File: src/rtl/pc_fetch_ctrl_if.sv
// Fetch-side handshake bundle between the PC stage, the instruction memory port and decode.
// The PC stage drives through the slave modport; the environment (memory/exec/decode) uses master.
`ifndef size_X_LEN
`define size_X_LEN 32
`endif

interface pc_fetch_ctrl_if;
    logic                   stall_IF_i;
    logic                   stall_EXEC_i;
    logic                   branch_taken_i;
    logic [`size_X_LEN-1:0] branch_target_i;
    logic                   halt_i;
    logic                   fetch_retire_i;
    logic [`size_X_LEN-1:0] pc_o;
    logic                   pc_valid_o;
    logic                   abort_rvalid_o;
    logic                   stop_request_overide_o;
    logic [`size_X_LEN-1:0] pc_decode_o;
    logic                   pc_decode_valid_o;
    logic                   misalign_o;

    modport master (
        output stall_IF_i, stall_EXEC_i, branch_taken_i, branch_target_i, halt_i, fetch_retire_i,
        input  pc_o, pc_valid_o, abort_rvalid_o, stop_request_overide_o,
               pc_decode_o, pc_decode_valid_o, misalign_o
    );

    modport slave (
        input  stall_IF_i, stall_EXEC_i, branch_taken_i, branch_target_i, halt_i, fetch_retire_i,
        output pc_o, pc_valid_o, abort_rvalid_o, stop_request_overide_o,
               pc_decode_o, pc_decode_valid_o, misalign_o
    );
endinterface

File: src/rtl/pc_fetch_ctrl.sv
// PC generator for instruction fetch with in-flight PC tracking for decode.
// Latency: pc_o advances one cycle after accept; pc_decode_o lags the FIFO head by one cycle.
// Backpressure: stall_IF_i/stall_EXEC_i or a full tracking FIFO hold pc_o; BRANCH_MISALIGN_CHECK_EN enables misaligned-target halt.
`ifndef size_X_LEN
`define size_X_LEN 32
`endif

module pc_fetch_fifo #(
    parameter int WIDTH = 32,
    parameter int DEPTH = 2
) (
    input  logic                   clk,
    input  logic                   reset,
    input  logic                   flush,
    input  logic                   wr_vld,
    input  logic [WIDTH-1:0]       wr_dat,
    input  logic                   rd_rdy,
    output logic [WIDTH-1:0]       rd_dat,
    output logic [$clog2(DEPTH):0] count
);
    localparam int AW = $clog2(DEPTH);
    localparam int CW = AW + 1;
    localparam logic [CW-1:0] FULL_CNT = CW'(DEPTH);

    logic [WIDTH-1:0] mem [DEPTH];
    logic [AW-1:0]    wr_ptr;
    logic [AW-1:0]    rd_ptr;
    logic             do_push;
    logic             do_pop;

    // Pop on empty is dropped; push into a full FIFO only proceeds alongside a pop.
    assign do_pop  = rd_rdy && (count != '0);
    assign do_push = wr_vld && ((count != FULL_CNT) || do_pop);
    assign rd_dat  = mem[rd_ptr];

    always_ff @(posedge clk) begin
        if (reset || flush) begin
            wr_ptr <= '0;
            rd_ptr <= '0;
            count  <= '0;
        end else begin
            if (do_push) wr_ptr <= wr_ptr + 1'b1;
            if (do_pop)  rd_ptr <= rd_ptr + 1'b1;
            case ({do_push, do_pop})
                2'b10:   count <= count + 1'b1;
                2'b01:   count <= count - 1'b1;
                default: count <= count;
            endcase
        end
    end

    always_ff @(posedge clk) begin
        if (do_push && !flush) mem[wr_ptr] <= wr_dat;
    end
endmodule

module pc_fetch_ctrl #(
    parameter logic [`size_X_LEN-1:0] RESET_PC    = '0,
    parameter int                     TRACK_DEPTH = 2
) (
    input logic          clk,
    input logic          reset,
    pc_fetch_ctrl_if.slave fif
);
    localparam int XLEN = `size_X_LEN;
    localparam int CW   = $clog2(TRACK_DEPTH) + 1;
    localparam logic [CW-1:0]   FULL_CNT   = CW'(TRACK_DEPTH);
    localparam logic [XLEN-1:0] ALIGN_MASK = {{(XLEN-2){1'b1}}, 2'b00};
    localparam logic [XLEN-1:0] PC_STEP    = XLEN'(4);

    typedef enum logic [1:0] {S_BOOT, S_RUN, S_HALT} state_t;

    state_t          state;
    state_t          state_nxt;
    logic [XLEN-1:0] pc_q;
    logic [XLEN-1:0] pc_decode_q;
    logic            pc_decode_valid_q;
    logic            pc_valid;
    logic            stop_req;
    logic            accept;
    logic            fifo_full_no_pop;
    logic            misalign_hit;
    logic [XLEN-1:0] fifo_head;
    logic [CW-1:0]   fifo_count;

`ifdef BRANCH_MISALIGN_CHECK_EN
    logic misalign_q;
    assign misalign_hit = fif.branch_taken_i && (fif.branch_target_i[1:0] != 2'b00);

    always_ff @(posedge clk) begin
        if (reset)             misalign_q <= 1'b0;
        else if (misalign_hit) misalign_q <= 1'b1;
    end
    assign fif.misalign_o = misalign_q;
`else
    assign misalign_hit   = 1'b0;
    assign fif.misalign_o = 1'b0;
`endif

    assign fifo_full_no_pop = (fifo_count == FULL_CNT) && !fif.fetch_retire_i;
    assign accept           = pc_valid && !fif.stall_IF_i && !fif.stall_EXEC_i;

    always_ff @(posedge clk) begin
        if (reset) state <= S_BOOT;
        else       state <= state_nxt;
    end

    always_comb begin
        state_nxt = state;
        pc_valid  = 1'b0;
        stop_req  = fif.branch_taken_i;
        case (state)
            S_BOOT: begin
                stop_req  = 1'b1;
                state_nxt = fif.halt_i ? S_HALT : S_RUN;
            end
            S_RUN: begin
                pc_valid = !fifo_full_no_pop && !fif.branch_taken_i;
                if (fif.halt_i) state_nxt = S_HALT;
            end
            S_HALT: begin
                stop_req = 1'b1;
            end
            default: begin
                state_nxt = S_BOOT;
            end
        endcase
        if (misalign_hit) state_nxt = S_HALT;
    end

    // Redirect has priority; the low target bits are always dropped so fetches stay word aligned.
    always_ff @(posedge clk) begin
        if (reset)                   pc_q <= RESET_PC;
        else if (fif.branch_taken_i) pc_q <= fif.branch_target_i & ALIGN_MASK;
        else if (accept)             pc_q <= pc_q + PC_STEP;
    end

    pc_fetch_fifo #(
        .WIDTH (XLEN),
        .DEPTH (TRACK_DEPTH)
    ) u_track_fifo (
        .clk    (clk),
        .reset  (reset),
        .flush  (fif.branch_taken_i),
        .wr_vld (accept),
        .wr_dat (pc_q),
        .rd_rdy (fif.fetch_retire_i),
        .rd_dat (fifo_head),
        .count  (fifo_count)
    );

    always_ff @(posedge clk) begin
        if (reset) begin
            pc_decode_q       <= '0;
            pc_decode_valid_q <= 1'b0;
        end else begin
            pc_decode_q       <= fifo_head;
            pc_decode_valid_q <= (fifo_count != '0);
        end
    end

    assign fif.pc_o                   = pc_q;
    assign fif.pc_valid_o             = pc_valid;
    assign fif.abort_rvalid_o         = fif.branch_taken_i;
    assign fif.stop_request_overide_o = stop_req;
    assign fif.pc_decode_o            = pc_decode_q;
    assign fif.pc_decode_valid_o      = pc_decode_valid_q;
endmodule

File: src/flat_wrapper.sv
// flat-port wrapper written by rule: the top's interface ports become plain ports
module pc_fetch_ctrl_flat 
#(
    parameter logic [`size_X_LEN-1:0] RESET_PC    = '0,
    parameter int                     TRACK_DEPTH = 2
)
  (clk, reset, fif_stall_IF_i, fif_stall_EXEC_i, fif_branch_taken_i, fif_branch_target_i, fif_halt_i, fif_fetch_retire_i, fif_pc_o, fif_pc_valid_o, fif_abort_rvalid_o, fif_stop_request_overide_o, fif_pc_decode_o, fif_pc_decode_valid_o, fif_misalign_o);
  pc_fetch_ctrl_if fif_i ();
  input logic clk;
  input logic reset;
  input wire logic [$bits(fif_i.stall_IF_i)-1:0] fif_stall_IF_i;
  input wire logic [$bits(fif_i.stall_EXEC_i)-1:0] fif_stall_EXEC_i;
  input wire logic [$bits(fif_i.branch_taken_i)-1:0] fif_branch_taken_i;
  input wire logic [$bits(fif_i.branch_target_i)-1:0] fif_branch_target_i;
  input wire logic [$bits(fif_i.halt_i)-1:0] fif_halt_i;
  input wire logic [$bits(fif_i.fetch_retire_i)-1:0] fif_fetch_retire_i;
  output wire logic [$bits(fif_i.pc_o)-1:0] fif_pc_o;
  output wire logic [$bits(fif_i.pc_valid_o)-1:0] fif_pc_valid_o;
  output wire logic [$bits(fif_i.abort_rvalid_o)-1:0] fif_abort_rvalid_o;
  output wire logic [$bits(fif_i.stop_request_overide_o)-1:0] fif_stop_request_overide_o;
  output wire logic [$bits(fif_i.pc_decode_o)-1:0] fif_pc_decode_o;
  output wire logic [$bits(fif_i.pc_decode_valid_o)-1:0] fif_pc_decode_valid_o;
  output wire logic [$bits(fif_i.misalign_o)-1:0] fif_misalign_o;
  assign fif_i.stall_IF_i = fif_stall_IF_i;
  assign fif_i.stall_EXEC_i = fif_stall_EXEC_i;
  assign fif_i.branch_taken_i = fif_branch_taken_i;
  assign fif_i.branch_target_i = fif_branch_target_i;
  assign fif_i.halt_i = fif_halt_i;
  assign fif_i.fetch_retire_i = fif_fetch_retire_i;
  assign fif_pc_o = fif_i.pc_o;
  assign fif_pc_valid_o = fif_i.pc_valid_o;
  assign fif_abort_rvalid_o = fif_i.abort_rvalid_o;
  assign fif_stop_request_overide_o = fif_i.stop_request_overide_o;
  assign fif_pc_decode_o = fif_i.pc_decode_o;
  assign fif_pc_decode_valid_o = fif_i.pc_decode_valid_o;
  assign fif_misalign_o = fif_i.misalign_o;
  pc_fetch_ctrl #(.RESET_PC(RESET_PC), .TRACK_DEPTH(TRACK_DEPTH)) u_core (.clk(clk), .reset(reset), .fif(fif_i));
endmodule
File: config.mk
export PLATFORM = ihp-sg13g2
export DESIGN_NAME = pc_fetch_ctrl_flat
export DESIGN_NICKNAME = d
export VERILOG_FILES = /design/src/rtl/pc_fetch_ctrl_if.sv /design/src/rtl/pc_fetch_ctrl.sv /design/src/flat_wrapper.sv
export SDC_FILE = /design/constraint.sdc
export NUM_CORES = 1
export LEC_CHECK = 0
export BUFFER_PORTS_ARGS = -buffer_cell sg13g2_buf_2
export CELL_PAD_IN_SITES_DETAIL_PLACEMENT = 0
export CELL_PAD_IN_SITES_GLOBAL_PLACEMENT = 1
export CORE_MARGIN = 20
export CORE_UTILIZATION = 46
export DETAILED_ROUTE_END_ITERATION = 10
export GPL_ROUTABILITY_DRIVEN = 1
export HOLD_SLACK_MARGIN = 0.15
export PLACE_DENSITY_LB_ADDON = 0.25
export SKIP_CTS_REPAIR_TIMING = 1
export SLEW_MARGIN = 20
export SYNTH_ARGS = -nofsm -noshare
export SYNTH_HDL_FRONTEND = slang
export SYNTH_SLANG_ARGS = --single-unit
File: constraint.sdc
create_clock -name clk -period 1.9 [get_ports clk]
set_clock_uncertainty 0.05 [all_clocks]
set_input_delay 0.095 -clock clk [delete_from_list [all_inputs] [get_ports clk]]
set_output_delay 0.095 -clock clk [all_outputs]
set_load 0.02 [all_outputs]
* Yosys cells after proc, flatten, opt, wreduce, memory -nomap -nowiden
Memory sizes are Yosys's and may differ from the RTL's. A register that Yosys moved wholly into a read port is not among the register bits.
Index checks and enable logic that the tools add are counted.
** Word-level totals
- Bits in read-only memories :: 0
- RAM bits :: 64
- Bits in latches :: 0
- Memories kept :: 1
- Flip-flop bits (word level) :: 39
- Word-level logic and storage cells :: 52
** Memory list
- u_core.u_track_fifo.mem :: depth 2, bits a word 32, rd ports 1, clocked after memory_dff 1, write ports 1, RTL line pc_fetch_ctrl.sv:25 : logic [WIDTH-1:0] mem [DEPTH];
** Operators by class
- Bitwise logic cells :: 1
- Magnitude comparators :: 0
- Equality and inequality tests :: 7
- Reduce and logical (&&, ||, !) cells :: 21
- Add/sub/neg operators :: 5
- Divide/modulo/power cells :: 0
- Mux-type cells :: 10
- Shifts and indexed selects :: 0
- $mul :: 0
** Operator list (number)
- 2-to-1 mux 32 bit :: 2
- adder 32 x 3 -> 32 bit, second input constant :: 1
- logical AND 1 bit :: 7
- == test 2 bit, second input constant :: 3
- one-hot mux 2 bit (3 select lines) :: 1
- nonzero test 2 bit :: 3
- logical NOT 1 bit :: 5
- == test 2 x 1 -> 1 bit, second input constant :: 2
- 2-to-1 mux 1 bit :: 4
- 2-to-1 mux 2 bit :: 2
- != test 2 bit, second input constant :: 2
- one-hot mux 2 bit (2 select lines) :: 1
- OR reduction 2 bit :: 2
- adder 1 bit, second input constant :: 2
- adder 2 x 1 -> 2 bit, second input constant :: 1
- logical NOT 2 bit :: 1
- logical OR 1 bit :: 2
- AND reduction 2 bit :: 1
- subtractor 2 x 1 -> 2 bit, second input constant :: 1
- inverter 1 bit :: 1

* Longest topological paths before layout
Gate-level depths: netlist of the first run.
- Word-level depth :: 11
- Mapped depth :: 8

* Hierarchy
Synthesis of the first run repeated with hierarchy kept, for this count alone.
** Unflattened totals
- Cell total of the unflattened synthesis :: 521
- Area, all modules :: 11131.1 um^2
** By module, submodules not included
- pc_fetch_ctrl :: area each 5593.5 um^2, times used 1, sequential area each 3184.3 um^2, cells an instance 322
- pc_fetch_fifo :: area each 5537.5 um^2, times used 1, sequential area each 3380.2 um^2, cells an instance 199

* Worst setup path after synthesis of the first run
OpenSTA, ideal clock, no wires.
- Path kind :: flip-flop to flip-flop
- Start point :: register u_core.pc_q[4] (netlist: u_core.fif.pc_o[4])
- End point :: register u_core.pc_q[31] (netlist: u_core.fif.pc_o[31])
- Slack :: 0.445 ns
- Arrival :: 1.267 ns
- Clock period less this slack :: 1.455 ns
- Cell stages (with the launch flop) :: 8
- Path buffers :: 2
- Cell sequence :: dfrbpq_1 buf_8 nand4_1 or4_1 buf_4 nor3_2 nand4_1 a221oi_1
** On the way
- Cells in the longest elaborated chain, start to end :: 3
** Ends and longest elaborated chain
- from (decl) :: RTL line pc_fetch_ctrl.sv:75 : logic [XLEN-1:0] pc_q;
- from (signal assigned) :: RTL line pc_fetch_ctrl.sv:134 : else if (fif.branch_taken_i) pc_q <= fif.branch_target_i & ALIGN_MASK;
- from (signal assigned) :: RTL line pc_fetch_ctrl.sv:135 : else if (accept) pc_q <= pc_q + PC_STEP;
- adder 32 x 3 -> 32 bit :: RTL line pc_fetch_ctrl.sv:135
- 2-to-1 mux 32 bit :: RTL line pc_fetch_ctrl.sv:135
- 2-to-1 mux 32 bit :: RTL line pc_fetch_ctrl.sv:134
Every way passes these cells. The select of a mux whose other input is x is not followed.
A chain may end at the register's enable or synchronous reset.

* Final worst setup path of the first run
- Start point :: register u_core.pc_q[3] (netlist: u_core.fif.pc_o[3])
- End point :: register u_core.pc_q[31] (netlist: u_core.fif.pc_o[31])
Same word-level chain as after synthesis.

==> results of run 1 <==
==> synth_stat cells (all sizes together), types with 4 or more instances <==
cell type	n
nor2	19
nand2b	37
and4	8
buf	63
mux2	65
nand4	13
and2	10
nor4	20
a21oi	56
xnor2	13
a22oi	5
dfrbpq	127
nand3	12
or3	4
inv	16
a221oi	6
nor3	13
o21ai	29
nand2	53
and3	6
==> stage by stage <==
| stage | worst slack, ps | hold WS (ps) | cell area [sq um] |
|---|---|---|---|
| after floorplan | 445 | 103 | 12200 |
| after global placement | 315 | 171 | 12800 |
| after global routing | 77.9 | 220 | 15000 |
| after detailed placement | 260 | 178 | 12800 |
| after CTS | 235 | -207 | 14300 |
| final | 232 | 222 | 15000 |
==> logic make-up after synthesis <==
logic type,after synthesis,synth area share
flip-flops,127,0.553
other,2,0.00129
multiplexers,65,0.105
AO/OA/AOI/OAI,97,0.0823
AND/OR/NAND/NOR,200,0.168
buffers and inverters,79,0.0711
XOR/XNOR,15,0.0194
==> worst min-delay path by stage <==
stage	startpoint	endpoint	slack, ps	cells after the start
floorplan	fif_halt_i	u_core.state[0]$_SDFFE_PP0P_	100	1
global placement	fif_halt_i	u_core.state[0]$_SDFFE_PP0P_	170	2
detailed placement	fif_halt_i	u_core.state[0]$_SDFFE_PP0P_	180	2
CTS	fif_halt_i	u_core.state[0]$_SDFFE_PP0P_	-210	2
global route	fif_branch_target_i[6]	u_core.fif.pc_o[6]$_SDFFE_PP0P_	220	4
finish	reset	u_core.state[1]$_SDFFE_PP0P_	220	3
==> cell type report <==
cell class	count	area, sq um
fillers	1196	8600
flip-flops and latches	127	6220
multi-input cells	377	4210
repair buffers	195	1990
clock buffers	49	1500
tie cells	132	958
inverters	16	94.3
clock inverters	1	5.44
==> report_power, final <==
part | switching (uW) | internal [uW]
registers | 84.0 | 3860
logic | 239 | 215
clock network | 981 | 2490
total | 1300 | 6570
==> cell usage in the layout (no fill, tap or decap), drive strengths merged, types with 6 or more instances in the layout <==
cell type,netlist,routed
nand3,12,12
and2,10,10
nor3,13,13
buf,63,204
a21oi,56,56
dfrbpq,127,127
nor4,20,20
inv,16,17
nor2,19,19
mux2,65,65
nand2b,37,37
xnor2,13,13
a221oi,6,6
and3,6,6
and4,8,8
tiehi,1,127
o21ai,29,29
nand4,13,13
dlygate4sd3,0,40
nand2,53,53
==> flip-flops by register name, indices dropped and copies added (netlist names) <==
name and count:
u_core.u_track_fifo.mem 60, u_core.u_track_fifo.count 2, u_core.state 2, u_core.u_track_fifo.rd_ptr 1, u_core.fif.pc_decode_valid_o 1, u_core.u_track_fifo.wr_ptr 1
u_core.fif.pc_o 30, u_core.fif.pc_decode_o 30
==> worst max-delay path: stages, from the launching register on <==
cell and delay [ps]:
dfrbpq_1 250, nand4_1 300, or4_1 380, nor3_2 200, nand4_1 160, a221oi_1 170
==> routing by layer <==
layer   vias to the layer above  share of wire  routed length [microns]
Metal1                     2616              -                        -
Metal2                     2193           0.52                    11800
Metal3                      117           0.44                    10000
Metal4                        0          0.036                      811
Metal5                        -              0                        0
==> results.md, run 1 <==
* Height of the die at just under 200 microns
* Reg2reg path depth at 5
* Well Taps at 0
* Area share of the largest cell type after synthesis at 0.553
* Inst Count DP at 807
* Worst VDD drop at between 0.004 and 0.005 V
* Setup Crit Path Kind: register to register
* Synth Cell Area at 11,200 sq um
* Leading area contributor after synthesis: dfrbpq_1
* Critical Path Source Type: register
* CP required at ~2100 ps
* Global routing's busiest layer: Metal2
* Power Total at slightly below 8000 uW
* Library cells used by synthesis at 36
* Final setup viols at 0
* Total Routed Length at between 20,000 and 25,000 microns
* Tightest Pin Transition at roughly 480 ps
* Antenna Nets Post-Route at 0
* Die area at 38,600 sq um
* Crit path to: u_core.fif.pc_o[31]$_SDFFE_PP0P_
* Pin count of the biggest net entering global routing at 17
* Metal4 Usage GRT at 0
* NumNets Final at between 900 and 1,000
* Crit path DAT at ~1800 ps
* Worst-Skew Late Latency at between 300 and 400 ps
* RSZ-0062 raised after global routing: false
* Fraction of layout cells with a size suffix above 1 at 0.185
* IO Count at 108
* Routability-driven placement congestion ratio at around 0.52
* Largest cells by area after synthesis: dfrbpq_1, mux2_1, a21oi_1
* Crit path launch: u_core.fif.pc_o[3]$_SDFFE_PP0P_
* Syn-to-layout area delta at 33.2%
* Diode count at 0
* Core area at between 20,000 and 25,000 sq um
* Period utilisation layout at 0.878
* Die width at a little under 200 microns
* GR Util Metal2 at 0.192
* Reg2reg setup slack at about 230 ps
* Mean Syn Cell Area at ~19 sq um
* Global-route wire length before repair at 34,200 microns
* Cts bufs inserted at 49
* H-tree Lvls at 5
* Initial Util at 0.477
* Max-fanout violation count at 1
* Setup crit end kind: register
* DRT iter0 DRCs at 280
* Avg WL per Cell at 25.3 microns
* CTS Sinks at approximately 130
* Reg clk slew, reported paths at about 20 ps
* FMAX at 0.599 GHz
* R2r startpoint: u_core.fif.pc_o[3]$_SDFFE_PP0P_
* Final setup TNS at 0 ps
* Ys flop type: dfrbpq_1
* Via count at 4,926
* Initial antenna violation count at 0
* Final Hold Fails at 0
* Failing checks: max-fanout violations
* TritonRoute pass-1 iters at 4
* R2r endpoint: u_core.fif.pc_o[31]$_SDFFE_PP0P_
* Post-route non-filler standard cell count at approximately 900
* Mapped Cells at ~600
* Max-slew headroom at 0.807
* Remaining Overflow, GRT at 0
* Sequential share of the synthesized area at 0.553
* CTS tree: built
* Status: complete, but fails checks
* Pwr dens at 525 nW/um^2
* P_leak at 0.638 uW
* Core Util, Final at 0.635
* Slew Limit Fails at 0
* Metal3 Use GR at 0.127
* Vias in the first global route at approximately 4,900
* Max clock buf depth at 3
* Crit Path Max Fanout at 8
* Fin crit period at 1670 ps
* Post-DR vias/cell at approximately 5.5
* Max-cap violations at 0
* DRC at 0
* Clk root buf: buf_8
* PortBufs at 100
* Total GRT Usage at 0.0781
* YS warnings at 1
* Placed wire-length estimate at 17,100 microns
* Seq cells post-synth at about 130
* # rows at 40
* Hold crit path type: input pin to register
Note: power is estimated with default switching activity, not from simulation.
==> run 2, diff against run 1 <==
--- a/config.mk
+++ b/config.mk
@@ -9,11 +9,12 @@
 export CELL_PAD_IN_SITES_DETAIL_PLACEMENT = 0
 export CELL_PAD_IN_SITES_GLOBAL_PLACEMENT = 1
 export CORE_MARGIN = 20
-export CORE_UTILIZATION = 46
+export CORE_UTILIZATION = 48
 export DETAILED_ROUTE_END_ITERATION = 10
 export GPL_ROUTABILITY_DRIVEN = 1
 export HOLD_SLACK_MARGIN = 0.15
 export PLACE_DENSITY_LB_ADDON = 0.25
+export REMOVE_ABC_BUFFERS = 1
 export SKIP_CTS_REPAIR_TIMING = 1
 export SLEW_MARGIN = 20
 export SYNTH_ARGS = -nofsm -noshare
==> constraint.sdc (replaced) <==
create_clock -name clk -period 2 [get_ports clk]
set_clock_uncertainty 0.05 [all_clocks]
set_input_delay 0.1 -clock clk [delete_from_list [all_inputs] [get_ports clk]]
set_output_delay 0.1 -clock clk [all_outputs]
set_load 0.02 [all_outputs]
==> run 2 against run 1 <==
Critical endpoint is now u_core.fif.pc_o[5]$_SDFFE_PP0P_. Sequential power down 5.1%. First-iteration DRC count rose by 18%. Highest routed layer unchanged. Cell count decreased by 0.22%. Register-to-register slack better by 70 ps. Clock power fell by 5%. The flow still finishes with violations (max-fanout violations). Final area fell by 0.24%. Clock-buffer cell count stayed put. Combinational power fell by 4.4%. Critical path depth increased by 4. Non-clock buffer count shrank 2. Global-route usage increased by 0.38 points.
==> results.md, run 2 (synthesized netlist as in run 1, its figures left out) <==
* Status: complete, but fails checks
* Failing checks: max-fanout violations
* Total GRT Usage at 0.0819 (+0.00379)
* Max FFs per register at 60 (unchanged)
* Worst-Skew Late Latency at 370 ps (about the same)
* Post-route non-filler standard cell count at 895 (-0.22%)
* Max-fanout violation count at 1 (unchanged)
* IO Count at 108 (unchanged)
* Pre-CTS setup slack at 326 ps (+66.0 ps)
* Initial Util at 0.500 (+0.0230)
* Initial antenna violation count at 0 (unchanged)
* FMAX at around 0.58 GHz
* # rows at 39 (-2.5%)
* Commonest cells after routing, fill and taps aside: dfrbpq_1, tiehi, buf_2
* Largest register by flop count: u_core.u_track_fifo.mem
* Vias in the first global route at 5,049 (+2.4%)
* Placed wire-length estimate at 16,700 microns (-2.4%)
* DRT iter0 DRCs at 330 (+18%)
* Syn-to-layout area delta at 32.9%
* Inst Count DP at 804 (-0.37%)
* Antenna Nets Post-Route at 0 (unchanged)
* Tightest Pin Transition at 480 ps (-3.54 ps)
* NumNets Final at 935 (-0.21%)
* Height of the die at 193 microns (-1.7%)
* Global-route wire length before repair at 34,400 microns (+0.42%)
* Hold Crit Start: fif_branch_target_i[13]
* Critical Path Source Type: input pin
* Post-DR vias/cell at 5.48 (-0.22%)
* Fill cells at 1,097 (-8.3%)
* Avg WL per Cell at 25.4 microns (+0.40%)
* Hold Path Sink: u_core.fif.pc_o[13]$_SDFFE_PP0P_
* R2r endpoint: u_core.fif.pc_o[31]$_SDFFE_PP0P_
* Final Hold Fails at 0 (unchanged)
* Slew Limit Fails at 0 (unchanged)
* Final WS setup at 285 ps (+53.6 ps)
* Hold crit path type: input pin to register
* Die width at 193 microns (-1.7%)
* DRC at 0 (unchanged)
* Setup crit end kind: register
* Setup Crit Path Kind: input pin to register
* CTS tree: built
* Reg2reg path depth at 5 (unchanged)
* Routability-driven placement congestion ratio at 0.536 (+3.6%)
* RSZ-0062 raised after global routing: false
* Pwr dens at 500 nW/um^2 (-4.8%)
* Max-cap violations at 0 (unchanged)
* Clk root buf: buf_8
* CP required at 2200 ps (+130 ps)
* Fraction of layout cells with a size suffix above 1 at 0.179 (-0.00629)
* PortBufs at 100 (unchanged)
* Fin crit period at 1710 ps
* Final setup viols at 0 (unchanged)
* CTS Sinks at 127 (unchanged)
* Worst hold stages at 4 (+1)
* Crit Path Max Fanout at 8 (unchanged)
* Cts bufs inserted at 49 (unchanged)
* Die area at 37,300 sq um (-3.3%)
* Pin count of the biggest net entering global routing at 17 (unchanged)
* Total Routed Length at 22,700 microns (+0.18%)
* Core area at 22,500 sq um (-4.6%)
* Remaining Overflow, GRT at 0 (unchanged)
* Max-slew headroom at 0.809 (+0.00141)
* Worst VDD drop at 0.00700 V (+42%)
* Max clock buf depth at 3 (unchanged)
* H-tree Lvls at 5 (unchanged)
* Crit path DAT at 1910 ps (+70 ps)
* Reg clk slew, reported paths at 20 ps (about the same)
* R2r startpoint: u_core.fif.pc_o[3]$_SDFFE_PP0P_
* Well Taps at 0 (unchanged)
* Diode count at 0 (unchanged)
* P_leak at 0.574 uW (-10%)
* Via count at 4,904 (-0.45%)
* Final setup TNS at 0 ps (unchanged)
* Core Util, Final at 0.664 (+0.0290)
* Reg2reg setup slack at 300 ps (+70 ps)
* Period utilisation layout at 0.857
* TritonRoute pass-1 iters at 4 (unchanged)
[run 2: cell count changes in the layout (fill, tap and decap cells not counted)]
| cell | delta |
|---|---|
| buf_8 | -1 |
| buf_2 | -4 |
| buf_1 | +3 |
| dlygate4sd3_1 | +1 |
| buf_4 | -1 |
[run 2: metal layers]
layer | routed length [microns] | up-vias | GRT usage
Metal1 | - | 2603 | -
Metal2 | 12500 | 2232 | 0.201
Metal3 | 9880 | 69 | 0.133
Metal4 | 349 | 0 | 0.000844
Metal5 | 0 | - | 0
[run 2: power breakdown]
| part | total, uW | internal [uW] | switching [uW] |
|---|---|---|---|
| Combinational | 434 | 206 | 228 |
| Clock | 3290 | 2370 | 927 |
| Sequential | 3740 | 3670 | 77.1 |
[run 2: metrics by stage]
stage / hold WS [ps] / total power (uW) / instance area, sq um
finish: 235 / 7470 / 15000
global route: 221 / 7700 / 15000
CTS: -191 / 7460 / 14300
detailed placement: 200 / 4150 / 12800
global placement: 191 / 4140 / 12800
floorplan: 103 / 3970 / 11500
[run 2: final cells by class]
| cell class | instances | area (sq um) | area share |
|---|---|---|---|
| clock inverter | 1 | 5.44 | 0.000364 |
| sequential | 127 | 6220 | 0.416 |
| multi-input combinational | 377 | 4210 | 0.282 |
| tie | 132 | 958 | 0.0641 |
| inverter | 16 | 94.3 | 0.00631 |
| clock buffer | 49 | 1500 | 0.101 |
| timing repair buffer | 193 | 1960 | 0.131 |
[run 2: how the worst max path moves through the flow]
stage	startpoint	end	slack (ps)	cells past startpoint
finish	fif_stall_IF_i	u_core.fif.pc_o[5]$_SDFFE_PP0P_	290	9
global route	u_core.fif.pc_o[8]$_SDFFE_PP0P_	u_core.fif.pc_o[31]$_SDFFE_PP0P_	160	5
CTS	u_core.fif.pc_o[3]$_SDFFE_PP0P_	u_core.fif.pc_o[31]$_SDFFE_PP0P_	320	5
floorplan	u_core.state[1]$_SDFFE_PP0P_	u_core.u_track_fifo.mem[1][4]$_DFFE_PP_	-310	5
detailed placement	u_core.fif.pc_o[3]$_SDFFE_PP0P_	u_core.fif.pc_o[31]$_SDFFE_PP0P_	330	5
global placement	u_core.fif.pc_o[3]$_SDFFE_PP0P_	u_core.fif.pc_o[31]$_SDFFE_PP0P_	370	5
[run 2: critical path: stages]
cell           delay (ps)
dlygate4sd3_1         380
buf_2                 100
nor2_1                180
nand3_1               210
buf_1                 210
nor3_1                150
xnor2_1               120
a21oi_1                70
dlygate4sd3_1         380
